`config.mk`:
```
export PLATFORM = ihp-sg13g2
export DESIGN_NAME = fors_sig_writer
export DESIGN_NICKNAME = d
export VERILOG_FILES = /design/src/rtl/fors_sig_writer_pkg.sv /design/src/rtl/fors_sig_writer_sig_fifo.sv /design/src/rtl/fors_sig_writer.sv
export SDC_FILE = /design/constraint.sdc
export NUM_CORES = 1
export LEC_CHECK = 0
export BUFFER_PORTS_ARGS = -buffer_cell sg13g2_buf_2
export CAP_MARGIN = 30
export CORE_UTILIZATION = 55
export DETAILED_ROUTE_END_ITERATION = 8
export PLACE_DENSITY = 0.92
export REMOVE_ABC_BUFFERS = 1
export SYNTH_ARGS = -nofsm -noshare
export SYNTH_HDL_FRONTEND = slang
export SYNTH_HIERARCHICAL = 1
export SYNTH_SLANG_ARGS = --single-unit
```
`constraint.sdc`:
```
create_clock -name clk -period 4.8 [get_ports clk]
set_input_delay 0.96 -clock clk [delete_from_list [all_inputs] [get_ports clk]]
set_output_delay 0.96 -clock clk [all_outputs]
set_load 0.02 [all_outputs]
```
`src/rtl/fors_sig_writer_pkg.sv`:
```
// Shared constants and FSM state type for the FORS signature writer.
package fors_sig_writer_pkg;

  localparam int SPX_FORS_TREES  = 22;
  localparam int SPX_FORS_HEIGHT = 14;
  localparam int WORDS           = SPX_FORS_TREES * (1 + SPX_FORS_HEIGHT);

  // Widths of the in-group position counters (tree 0..21, pos 0..14).
  localparam int TREE_W = $clog2(SPX_FORS_TREES);
  localparam int POS_W  = $clog2(SPX_FORS_HEIGHT + 1);

  typedef enum logic [1:0] {
    S_IDLE    = 2'd0,
    S_COLLECT = 2'd1,
    S_DRAIN   = 2'd2,
    S_DONE    = 2'd3
  } state_t;

endpackage

```
`src/rtl/fors_sig_writer_sig_fifo.sv`:
```
// Small synchronous FIFO with register-array storage. The head entry is read
// straight from a register, so data is valid the cycle after it is pushed.
// The caller only asserts push/pop when they are legal (push when not full
// or popping the same cycle, pop when not empty).
module fors_sig_writer_sig_fifo #(
  parameter int WIDTH = 256,
  parameter int DEPTH = 4
) (
  input  logic             clk,
  input  logic             rstn,
  input  logic             push,
  input  logic [WIDTH-1:0] wdata,
  input  logic             pop,
  output logic [WIDTH-1:0] rdata,
  output logic             empty,
  output logic             full,
  output logic             last
);

  localparam int AW = $clog2(DEPTH);

  logic [WIDTH-1:0] mem [DEPTH];
  logic [AW-1:0]    wr_ptr;
  logic [AW-1:0]    rd_ptr;
  logic [AW:0]      count;

  // Storage, pointers and occupancy; storage is cleared so the output reads 0 after reset.
  always_ff @(posedge clk or negedge rstn) begin
    if (!rstn) begin
      for (int i = 0; i < DEPTH; i++) mem[i] <= '0;
      wr_ptr <= '0;
      rd_ptr <= '0;
      count  <= '0;
    end else begin
      if (push) begin
        mem[wr_ptr] <= wdata;
        wr_ptr      <= wr_ptr + 1'b1;
      end
      if (pop) rd_ptr <= rd_ptr + 1'b1;
      case ({push, pop})
        2'b10:   count <= count + 1'b1;
        2'b01:   count <= count - 1'b1;
        default: count <= count;
      endcase
    end
  end

  assign rdata = mem[rd_ptr];
  assign empty = (count == '0);
  assign full  = (count == (AW + 1)'(DEPTH));
  assign last  = (count == (AW + 1)'(1));

endmodule

```
`src/rtl/fors_sig_writer.sv`:
```
// Sink for the FORS signature word stream: buffers words in a small FIFO,
// writes them in order to the signature SRAM, checks the word count and
// latches the FORS root for the hypertree stage.
//
// state     | meaning
// ----------+-------------------------------------------------------------
// S_IDLE    | waiting for start
// S_COLLECT | accepting sig words, waiting for fors_done
// S_DRAIN   | root latched, emptying the FIFO into SRAM
// S_DONE    | one-cycle done pulse, then back to idle
module fors_sig_writer
  import fors_sig_writer_pkg::*;
#(
  parameter int ADDR_W     = 12,
  parameter int FIFO_DEPTH = 4
) (
  input  logic              clk,
  input  logic              rstn,
  input  logic              start,
  input  logic [ADDR_W-1:0] sig_base,
  input  logic              sig_vld,
  input  logic [255:0]      sig_word,
  input  logic              fors_done,
  input  logic [255:0]      fors_root,
  output logic              mem_we,
  output logic [ADDR_W-1:0] mem_addr,
  output logic [255:0]      mem_wdata,
  input  logic              mem_ready,
  output logic              busy,
  output logic              done,
  output logic [255:0]      fors_pk,
  output logic              overflow
);

  state_t              state;
  logic [TREE_W-1:0]   tree;
  logic [POS_W-1:0]    pos;
  logic                complete;

  logic fifo_empty, fifo_full, fifo_last;
  logic collecting, start_acc, pop;
  logic push_req, push_acc, fifo_drop, extra_word;
  logic last_push, count_ok, drain_fin;

  assign collecting = (state == S_COLLECT) || (state == S_DRAIN);
  assign start_acc  = start && (state == S_IDLE);
  assign mem_we     = !fifo_empty;
  assign pop        = mem_we && mem_ready;

  // A word arriving after the full count is an error, not a FIFO push.
  assign push_req   = sig_vld && collecting && !complete;
  assign push_acc   = push_req && (!fifo_full || pop);
  assign fifo_drop  = push_req && !push_acc;
  assign extra_word = sig_vld && collecting && complete;

  assign last_push  = push_acc && (tree == TREE_W'(SPX_FORS_TREES - 1))
                      && (pos == POS_W'(SPX_FORS_HEIGHT));
  // Includes a word pushed in the same cycle as fors_done.
  assign count_ok   = complete || last_push;
  // Finish the drain on the cycle the last pending word is accepted.
  assign drain_fin  = !push_acc && (fifo_empty || (fifo_last && pop));

  fors_sig_writer_sig_fifo #(
    .WIDTH (256),
    .DEPTH (FIFO_DEPTH)
  ) u_fifo (
    .clk   (clk),
    .rstn  (rstn),
    .push  (push_acc),
    .wdata (sig_word),
    .pop   (pop),
    .rdata (mem_wdata),
    .empty (fifo_empty),
    .full  (fifo_full),
    .last  (fifo_last)
  );

  // Leaf/auth-node position within the current tree; complete marks all words received.
  always_ff @(posedge clk or negedge rstn) begin
    if (!rstn) begin
      tree     <= '0;
      pos      <= '0;
      complete <= 1'b0;
    end else if (start_acc) begin
      tree     <= '0;
      pos      <= '0;
      complete <= 1'b0;
    end else if (push_acc) begin
      if (pos == POS_W'(SPX_FORS_HEIGHT)) begin
        pos <= '0;
        if (tree == TREE_W'(SPX_FORS_TREES - 1)) complete <= 1'b1;
        else                                     tree     <= tree + 1'b1;
      end else begin
        pos <= pos + 1'b1;
      end
    end
  end

  // SRAM write address: loaded from sig_base on start, advances on each accepted write.
  always_ff @(posedge clk or negedge rstn) begin
    if (!rstn)          mem_addr <= '0;
    else if (start_acc) mem_addr <= sig_base;
    else if (pop)       mem_addr <= mem_addr + 1'b1;
  end

  // Sequencing FSM with registered busy/done/fors_pk/overflow.
  always_ff @(posedge clk or negedge rstn) begin
    if (!rstn) begin
      state    <= S_IDLE;
      busy     <= 1'b0;
      done     <= 1'b0;
      fors_pk  <= '0;
      overflow <= 1'b0;
    end else begin
      done <= 1'b0;
      case (state)
        S_IDLE: begin
          if (start) begin
            overflow <= 1'b0;
            busy     <= 1'b1;
            state    <= S_COLLECT;
          end
        end
        S_COLLECT: begin
          if (fifo_drop || extra_word) overflow <= 1'b1;
          if (fors_done) begin
            fors_pk <= fors_root;
            if (!count_ok) overflow <= 1'b1;
            state <= S_DRAIN;
          end
        end
        S_DRAIN: begin
          if (fifo_drop || extra_word) overflow <= 1'b1;
          if (drain_fin) begin
            done  <= 1'b1;
            state <= S_DONE;
          end
        end
        S_DONE: begin
          busy  <= 1'b0;
          state <= S_IDLE;
        end
        default: begin
          busy  <= 1'b0;
          state <= S_IDLE;
        end
      endcase
    end
  end

endmodule

```
# After elaboration in Yosys (flattened, before gate mapping)
# Cells that the tools add are included.
# W data, S select, Z words.
[totals] ff_bits=1314 in_bits=530 out_inout_bits=528 wordCells=110
[op_classes] addsub=7 magnitude_cmp=3 eq_ne=13 n_mux=33 bitwise_logic=2 n_reduce_logical=36
[op_table] op="$bwmux W1024" count=1
[op_table] op="$mux W256" count=3
[op_table] op="$bmux W256 S2" count=1
[op_table] op="$demux W256 S2" count=1
[op_table] op="$mux W12" count=2
[op_table] op="$mux W5" count=4
[op_table] op="$add A12 B1 Y12 const B" count=1
[op_table] op="$logic_and A1 B1 Y1" count=12
[op_table] op="$mux W4" count=3
[op_table] op="$reduce_bool A2 Y1" count=6
[op_table] op="$mux W1" count=11
[op_table] op="$reduce_and A3 Y1" count=3
[op_table] op="$ne A2 B2 Y1 const B" count=4
[op_table] op="$pmux W2 S4" count=1
[op_table] op="$eq A2 B2 Y1 const B" count=3
[op_table] op="$ge A3 B3 Y1 const B" count=2
[op_table] op="$mux W2" count=3
[op_table] op="$not A2 Y3" count=2
[op_table] op="$pmux W3 S2" count=1
[op_table] op="$reduce_and A2 Y1" count=3
[op_table] op="$add A5 B1 Y5 const B" count=1
[op_table] op="$eq A5 B5 Y1 const B" count=1
[op_table] op="$logic_or A1 B1 Y1" count=5
[op_table] op="$add A2 B1 Y2 const B" count=2
[op_table] op="14 further kinds" count=18

# Longest topological paths before layout
# Gate-level depths: netlist (run 1).
[logic_depth] ltp_word=12 mapped_depth=13 ltp_nobuf=6

# Modules after synthesis
# The synthesis (run 1) kept the hierarchy.
[by_module_without_submodules] module="fors_sig_writer_sig_fifo" instances=1 cells_per_inst=2520 area_each_um2=83638.4 seq_area_each_um2=50507.5
[by_module_without_submodules] module="fors_sig_writer" instances=1 cells_per_inst=725 area_each_um2=20413.8 seq_area_each_um2=13863.8

# Least setup slack after synthesis (run 1)
# Ideal clock, no wire load.
[synth_path] kind="input -> register" from="input port mem_ready" to="register u_fifo/mem[780] (netlist name)" setup_time_ns=0.122 arrival_time_ns=2.071 required_ns=4.678 slack_ns=2.607 cell_stages=11 n_path_buf=6 path_cell_list="nand2b_1 -> a221oi_1 -> buf_4 -> buf_8 -> buf_16 -> inv_1 -> nor3_2 -> buf_8 -> buf_16 -> buf_16 -> mux2_1"
[synth_via] elab_chain_len=3
[synth_rtl] item="from (decl)" line="fors_sig_writer.sv:28" text="input logic mem_ready,"
[synth_rtl] item="$logic_and A1 B1 Y1" line="fors_sig_writer.sv:48" text="assign pop = mem_we && mem_ready;"
[synth_rtl] item="$logic_or A1 B1 Y1" line="fors_sig_writer.sv:52" text="assign push_acc = push_req && (!fifo_full || pop);"
[synth_rtl] item="$logic_and A1 B1 Y1" line="fors_sig_writer.sv:52"
[synth_rtl] item="named net push_acc" line="fors_sig_writer.sv:42" text="logic push_req, push_acc, fifo_drop, extra_word;"
[synth_rtl] item="to (signal, indexed assignment)" line="fors_sig_writer_sig_fifo.sv:36" text="mem[wr_ptr] <= wdata;"
[synth_rtl] item="to (decl)" line="fors_sig_writer_sig_fifo.sv:22" text="logic [WIDTH-1:0] mem [DEPTH];"
# The timed path passes the listed nets, and every way through them passes these cells.
# A chain may end at the register's enable or synchronous reset.

# Final worst setup path (run 1)
[layout_path] from="input port mem_ready" to="register u_fifo/mem[465] (netlist name)"
[layout_via] elab_chain_len=3
[layout_rtl] item="$logic_and A1 B1 Y1" line="fors_sig_writer.sv:48"
[layout_rtl] item="$logic_or A1 B1 Y1" line="fors_sig_writer.sv:52"
[layout_rtl] item="$logic_and A1 B1 Y1" line="fors_sig_writer.sv:52"
# Every way passes these cells.

==> results of run 1 <==
## synthesized netlist by cell type (all sizes together), types with 6 or more instances
cell,n,share of area [%]
dfrbpq,1314,62
mux2,1284,22
mux4,256,9.4
buf,224,4.8
nand2,21,0.15
inv,17,0.089
o21ai,17,0.15
a21oi,13,0.11
xnor2,10,0.14
and2,9,0.078
nand3,8,0.070
nand4,8,0.084
nand2b,7,0.071
nor2,7,0.049
a21o,6,0.073
nor2b,6,0.056
nor3,6,0.059
xor2,6,0.084
## final timing paths
check                           slack (ps)              end  cells after the start       startpoint
min in group asynchronous              990      fors_pk[72]                      2             rstn
max in group asynchronous             2510     fors_pk[109]                      7             rstn
worst min register to register         310   u_fifo/mem[37]                      1   u_fifo/mem[37]
worst max register to register        1640  u_fifo/mem[465]                      8  u_fifo/count[1]
worst max-delay path                  1370  u_fifo/mem[465]                      8        mem_ready
worst min-delay path                   310   u_fifo/mem[37]                      1   u_fifo/mem[37]
## sequential cells by signal, summed over array words and instances (netlist names)
signal and count:
busy 1, complete 1, u_fifo/mem 1024, pos 4, u_fifo/rd_ptr 2, done 1
tree 5, mem_addr 12, state 2, u_fifo/wr_ptr 2, overflow 1, fors_pk 256
u_fifo/count 3
## where the power goes
group / switching [W] / internal, W / total [W]
logic: 0.00679 / 0.00771 / 0.0145
registers: 0.00233 / 0.0222 / 0.0246
clock network: 0.00333 / 0.00667 / 0.0100
## cell usage in the layout (no fill, tap or decap), types with 6 or more instances in the layout
cell type     n
a21o_1        6
a21oi_1      13
and2_1        9
buf_1       517
buf_16      220
buf_2      1081
dfrbpq_1   1314
inv_1        18
mux2_1     1284
mux4_1      256
nand2_1      20
nand3_1       8
nand4_1       8
nor2_1        7
o21ai_1      17
xnor2_1      10
xor2_1        6
## critical path, delay by kind of cell
family                 cells  cell delay (ps)
and+or+nand+nor            2             1160
muxes                      1              200
buffers and inverters      4              780
AOI/OAI and AO/OA          1              600
## logic make-up after synthesis
| group | Yosys count | share of synthesized area, % |
|---|---|---|
| mux | 1540 | 31.8 |
| flops | 1314 | 61.9 |
| simple gates | 93 | 0.865 |
| compound gates | 41 | 0.401 |
| buf+inv | 241 | 4.88 |
| xor+xnor | 16 | 0.223 |
## routing by layer
metal / up-vias / part of all wire, % / track usage [%]
Metal3: 1081 / 43 / 20.9
Metal2: 18100 / 52 / 33.8
Metal5: - / 0.014 / 0
Metal1: 16600 / - / -
Metal4: 7 / 4.5 / 1.16
## layout make-up
class | instances | area [µm²]
clock buffer | 220 | 9980
inverter | 17 | 92.5
fill | 7030 | 64500
timing repair buffer | 1601 | 13600
sequential | 1314 | 64400
antenna | 1 | 5.44
multi-input combinational | 1690 | 34600
clock inverter | 1 | 5.44
## through the flow
stage | instance area, µm² | total power, W | std cells
2_1_floorplan | 99100 | 0.0395 | 3021
3_3_place_gp | 113000 | 0.0381 | 4622
3_5_place_dp | 113000 | 0.0386 | 4622
4_1_cts | 123000 | 0.0490 | 4843
5_1_grt | 123000 | 0.0505 | 4843
6_report | 123000 | 0.0491 | 4844
==> results.txt, run 1 <==
status -> finished with violations
failing checks -> fanout limit
vias after detailed routing -> 35,900
I/O pins -> 1,058
Final Hold Fails -> 0
post-DP HPWL -> 178,000 µm
final hold slack -> 314 ps
Routed Antenna Nets -> 0
pwr/cell area -> 400 nW/µm²
Post-Syn Area per Cell -> 32.1 µm²
worst path required time -> 5090 ps
pins over their fanout limit -> 2
fin crit period -> 3430 ps
DRT Pass-1 Iters -> 5
fin util -> 65.5%
final setup margin -> 1370 ps
Layout Area Growth over Synthesis -> 17.9%
unrepaired setup endpoints after global routing -> false
fin crit share -> 71.5%
critical path fanouts, max -> 8
CTS root buffer -> buf_16
Metal4 wire len -> 10,800 µm
CTS tree -> built
relative slew slack -> 61.1%
Clk pin slew, worst setup/hold paths -> 20 ps
critical path launch point type -> input pin
nets@finish -> 5,368
number of remaining DRC errors -> 0
ys flop type -> dfrbpq_1
die width -> 470 µm
CP Cell Sequence -> buf_2 > nand2b_1 > a221oi_1 > nand3b_1 > buf_2 > buf_2 > buf_1 > mux2_1
CP Class -> in -> reg
drt initial violations -> 2,404
GR Overflow Total -> 0
Synth Instances -> 3,245
synth warn -> 4
PostCTS Resize Cnt -> 0
vias in the first global route -> 38,400
cell mode on critical path -> buf_2
port bufs -> 1,057
fraction of layout cells with a size suffix above 1 -> 27.0%
Chip Height -> 470 µm
Slew Limit Fails -> 0
DR vias/cell -> 7.40
first-pass GRT wire length -> 345,000 µm
Initial Util -> 55.6%
Worst-Skew Late Latency -> 420 ps
Placement Setup Slack -> 940 ps
synthesized area -> 104,000 µm²
WL Metal3 -> 105,000 µm
Setup Skew -> 16.8 ps
# hold bufs at CTS -> 0
Seq/Total Area, Yosys -> 61.9%
final WL -> 242,000 µm
CTS Buf Count -> 214
Tapcells -> 0
Die ar. -> 221,000 µm²
synthesized flop and latch total -> 1,314
Routed wire per std cell -> 49.9 µm
Hold Crit Class -> reg -> reg
CP max-delay cell -> nand3b_1
Post-CTS Setup Bufs -> 0
Placer Congestion -> 0.694
row cnt -> 114
static leakage -> 5310 nW
worst stage delay on the critical path -> 1010 ps
worst path arrival time -> 3720 ps
CTS Buffer Depth -> 4
Core Box Area -> 187,000 µm²
H-tree depth -> 5
CTS Sinks -> 1,314
worst vdd ir -> 0.00716 V
max cap viols -> 0
Final Setup Violations -> 0
WL Metal2 -> 126,000 µm
Netlist cell types -> 35
f_max -> 0.291 GHz
setup tns final -> 0 ps
Setup crit end kind -> flop
Slew @ Worst Pin -> 976 ps
initial antenna violation count -> 0
GRT Util Overall -> 13.7%
largest net degree at the start of global routing -> 17
Power figures use the tool's default switching activity.
==> inputs of run 2 (changes only) <==
--- a/config.mk
+++ b/config.mk
@@ -7,9 +7,9 @@
 export LEC_CHECK = 0
 export BUFFER_PORTS_ARGS = -buffer_cell sg13g2_buf_2
 export CAP_MARGIN = 30
-export CORE_UTILIZATION = 55
+export CORE_UTILIZATION = 51
 export DETAILED_ROUTE_END_ITERATION = 8
-export PLACE_DENSITY = 0.92
+export PLACE_DENSITY = 0.9
 export REMOVE_ABC_BUFFERS = 1
 export SYNTH_ARGS = -nofsm -noshare
 export SYNTH_HDL_FRONTEND = slang
==> constraint.sdc (replaced) <==
create_clock -name clk -period 3.1 [get_ports clk]
set_input_delay 0.62 -clock clk [delete_from_list [all_inputs] [get_ports clk]]
set_output_delay 0.62 -clock clk [all_outputs]
set_load 0.02 [all_outputs]
==> run 2 against run 1 <==
  * The run still ends with fanout limit unresolved
  * Global-route usage shrank 0.54 points
  * Largest cell class unchanged
  * First-iteration DRC count is 5.5% higher
  * Non-clock buffer count is 63 higher
  * Critical path depth is 3 lower
  * Die area grew 7.2%
  * Sequential power up 54%
  * Clock skew up 30 ps
  * Highest routed layer unchanged
  * Sequential share of layout area decreased by 0.47 points
  * Design area increased by 0.91%
  * Critical path type is now reg -> out
==> results.txt, run 2 (same netlist as run 1, synthesis figures left out) <==
status -> finished with violations
failing checks -> fanout limit
Slew Limit Fails -> 0
critical path fanouts, max -> 7
CTS root buffer -> buf_16
Die ar. -> 237,000 µm²
hold path startpoint -> tree[0]
drt initial violations -> 2,536
vias after detailed routing -> 35,900
Hold Crit Class -> reg -> reg
Worst-Skew Late Latency -> 440 ps
Setup Skew -> 46.5 ps
max cap viols -> 0
worst path required time -> 2480 ps
GRT Util Overall -> 13.1%
relative slew slack -> 76.6%
Chip Height -> 487 µm
Setup crit end kind -> output pin
DRT Pass-1 Iters -> 5
final setup margin -> 317 ps
number of remaining DRC errors -> 0
final WL -> 249,000 µm
row cnt -> 119
CTS Buf Count -> 214
Slew @ Worst Pin -> 586 ps
initial antenna violation count -> 3
Placer Congestion -> 0.741
I/O pins -> 1,058
most frequent cells in the layout -> dfrbpq_1 (1,314), mux2_1 (1,284), buf_2 (1,156), buf_1 (460), mux4_1 (256)
f_max -> 0.359 GHz
max reg flops -> 1,024
Final Hold Fails -> 0
first-pass GRT wire length -> 351,000 µm
largest net degree at the start of global routing -> 17
filler instances -> 8,400
Largest regs -> u_fifo/mem x1024, fors_pk x256, mem_addr x12
Post-CTS Setup Bufs -> 0
Clk pin slew, worst setup/hold paths -> 20 ps
CP Class -> reg -> out
static leakage -> 6210 nW
worst r2r src -> u_fifo/count[1]
Initial Util -> 51.3%
vias in the first global route -> 38,500
die width -> 487 µm
CTS Sinks -> 1,314
CTS Buffer Depth -> 4
most common library cell in the layout ignoring fill and taps -> dfrbpq_1
critical path launch point type -> flop
Routed wire per std cell -> 50.7 µm
# hold bufs at CTS -> 0
nets@finish -> 5,431
Final Setup Violations -> 0
Layout Area Growth over Synthesis -> 19.0%
fin crit period -> 2780 ps
worst vdd ir -> 0.00473 V
most flop-heavy register -> u_fifo/mem
Routed Antenna Nets -> 0
post-DP HPWL -> 190,000 µm
Placement Setup Slack -> 671 ps
fin crit share -> 89.8%
H-tree depth -> 5
Tapcells -> 0
GR Overflow Total -> 0
crit path from -> u_fifo/rd_ptr[1]
fin util -> 61.0%
fraction of layout cells with a size suffix above 1 -> 29.1%
CTS tree -> built
pwr/cell area -> 617 nW/µm²
DR vias/cell -> 7.32
port bufs -> 1,057
unrepaired setup endpoints after global routing -> false
pins over their fanout limit -> 1
Core Box Area -> 203,000 µm²
PostCTS Resize Cnt -> 0
worst path arrival time -> 2160 ps
run 2: layout make-up:
class                      instances  area (µm²)  area share [%]
multi-input combinational       1690       34600            28.0
clock buffer                     220        9980            8.06
inverter                          17        92.5          0.0748
antenna                            2        10.9         0.00879
sequential                      1314       64400            52.0
timing repair buffer            1664       14700            11.9
run 2: power breakdown:
group / switching (W) / internal (W)
clock network: 0.00515 / 0.0103
registers: 0.00354 / 0.0344
logic: 0.0107 / 0.0121
run 2: per-layer routing:
metal   wire length (µm)  share of wire (%)  track usage [%]
Metal2            130000                 52             32.4
Metal3            104000                 42             19.4
Metal4             14900                6.0             2.01
Metal5               238              0.096           0.0344
run 2: critical path: stages (launching register included):
cell,delay [ps]
dfrbpq_1,550
buf_1,310
buf_1,270
buf_1,270
mux4_1,230
buf_2,130
run 2: final timing paths:
path                       depth (start not counted)  slack (ps)              end
min in group asynchronous                          2         760  u_fifo/mem[947]
setup / recovery                                   5         320     mem_wdata[6]
hold reg to reg                                    2         300          tree[0]
hold / removal                                     2         300          tree[0]
setup reg to reg                                   9        1040    u_fifo/mem[6]
max in group asynchronous                          6        1470   u_fifo/mem[11]
run 2: metrics by stage:
step	setup TNS, ps	power, W	hold WS, ps	instances	cell area [µm²]
floorplan	-9294510	0.0578	264	3021	99100
global placement	0	0.0595	283	4685	114000
detailed placement	0	0.0602	288	4685	114000
CTS	0	0.0761	272	4905	124000
global route	0	0.0785	148	4907	124000
finish	0	0.0763	301	4907	124000
==> inputs of run 3 (changes only) <==
--- a/config.mk
+++ b/config.mk
@@ -7,9 +7,9 @@
 export LEC_CHECK = 0
 export BUFFER_PORTS_ARGS = -buffer_cell sg13g2_buf_2
 export CAP_MARGIN = 30
-export CORE_UTILIZATION = 51
+export CORE_UTILIZATION = 55
 export DETAILED_ROUTE_END_ITERATION = 8
-export PLACE_DENSITY = 0.9
+export PLACE_DENSITY = 0.92
 export REMOVE_ABC_BUFFERS = 1
 export SYNTH_ARGS = -nofsm -noshare
 export SYNTH_HDL_FRONTEND = slang
==> constraint.sdc (replaced) <==
create_clock -name clk -period 3.52 [get_ports clk]
set_input_delay 0.704 -clock clk [delete_from_list [all_inputs] [get_ports clk]]
set_output_delay 0.704 -clock clk [all_outputs]
set_load 0.02 [all_outputs]
==> run 3 against run 2 <==
  * Sequential share of layout area rose by 0.29 points
  * The flow still finishes with violations (fanout limit)
  * Sequential cell count did not move
  * Clock power decreased by 12%
  * Power fell by 12%
  * Non-clock buffer count shrank 31
  * Critical path depth unchanged
  * Cell count decreased by 0.65%
==> results.txt, run 3 (same netlist as run 1, synthesis figures left out) <==
vias after detailed routing -> 36,700
CTS root buffer -> buf_16
f_max -> 0.357 GHz
Slew Limit Fails -> 0
pwr/cell area -> 546 nW/µm²
CTS tree -> built
Routed wire per std cell -> 50.9 µm
GR Overflow Total -> 0
Setup Skew -> 14.2 ps
fraction of layout cells with a size suffix above 1 -> 27.8%
final WL -> 248,000 µm
first-pass GRT wire length -> 354,000 µm
die width -> 470 µm
relative slew slack -> 81.0%
most frequent cells in the layout -> dfrbpq_1 (1,314), mux2_1 (1,284), buf_2 (1,105), buf_1 (505), mux4_1 (256)
critical path fanouts, max -> 8
Hold Crit Class -> reg -> reg
Layout Cells excl Fill -> 4,875
Worst Hold Depth -> 2
worst vdd ir -> 0.0109 V
CTS Buf Count -> 214
static leakage -> 5290 nW
Slew @ Worst Pin -> 477 ps
Routed Antenna Nets -> 0
final hold slack -> 292 ps
failing checks -> fanout limit
Placer Congestion -> 0.694
Antenna Cells -> 0
number of remaining DRC errors -> 0
R2R cell count -> 9
nets@finish -> 5,400
worst path arrival time -> 2100 ps
most flop-heavy register -> u_fifo/mem
Initial Util -> 55.6%
post-route cell area -> 123,000 µm²
Placed Area -> 113,000 µm²
worst path required time -> 2820 ps
GRT Util Overall -> 14.1%
Tapcells -> 0
drt initial violations -> 2,858
Placement Setup Slack -> 746 ps
row cnt -> 114
port bufs -> 1,057
Chip Height -> 470 µm
critical path launch point type -> flop
Core Box Area -> 187,000 µm²
initial antenna violation count -> 0
fin crit share -> 79.7%
post-DP HPWL -> 180,000 µm
CTS Sinks -> 1,314
Post-CTS Setup Bufs -> 0
PostCTS Resize Cnt -> 0
fin crit period -> 2800 ps
max reg flops -> 1,024
Layout Area Growth over Synthesis -> 18.3%
unrepaired setup endpoints after global routing -> false
Clk pin slew, worst setup/hold paths -> 30 ps
Final Hold Fails -> 0
Worst-Skew Late Latency -> 420 ps
DR vias/cell -> 7.53
Placed Cells -> 4,654
max cap viols -> 0
CP Class -> reg -> out
I/O pins -> 1,058
CTS Buffer Depth -> 4
H-tree depth -> 5
Die ar. -> 221,000 µm²
largest net degree at the start of global routing -> 17
pins over their fanout limit -> 1
status -> finished with violations
final setup margin -> 716 ps
Largest regs -> u_fifo/mem x1024, fors_pk x256, mem_addr x12
vias in the first global route -> 39,000
DRT Pass-1 Iters -> 5
most common library cell in the layout ignoring fill and taps -> dfrbpq_1
# hold bufs at CTS -> 0
Final Setup Violations -> 0
Setup crit end kind -> output pin
run 3: cell count changes in the layout (fill, tap and decap cells not counted), sizes merged:
cell	change
buf	-32
antennanp	-2
inv	+2
run 3: report_power, final:
part           internal [W]  switching, W
Combinational        0.0106       0.00943
Clock               0.00905       0.00459
Sequential           0.0303       0.00325
run 3: worst max-delay path: stages, from the launching register on:
cell      delay [ps]
dfrbpq_1         320
buf_8            180
buf_1            270
buf_1            410
mux4_1           370
buf_2            130
run 3: final timing paths:
path,slack (ps),startpoint,end
hold reg to reg,290,tree[0],tree[0]
min in group asynchronous,770,rstn,u_fifo/mem[770]
setup / recovery,720,u_fifo/rd_ptr[0],mem_wdata[131]
hold / removal,290,tree[0],tree[0]
max in group asynchronous,1770,rstn,u_fifo/mem[961]
setup reg to reg,1120,u_fifo/count[1],u_fifo/mem[920]
run 3: cell type report:
cell class              count  area, µm²
clock buffers             219       9930
clock inverters             2       18.1
fillers                  7007      64100
inverters                  17       92.5
multi-input cells        1690      34600
flip-flops and latches   1314      64400
repair buffers           1633      14100
run 3: metrics by stage:
stage	setup TNS, ps	total power (W)	util (%)
after floorplan	-8776900	0.0518	-
after global placement	0	0.0520	60.4
after detailed placement	0	0.0528	60.4
after CTS	0	0.0670	65.8
after global routing	0	0.0690	65.8
final	0	0.0672	65.8
run 3: layer usage:
layer | global-route usage, % | wire, µm
Metal2 | 35.4 | 130000
Metal3 | 21.1 | 105000
Metal4 | 1.21 | 13000
Metal5 | 0 | 94
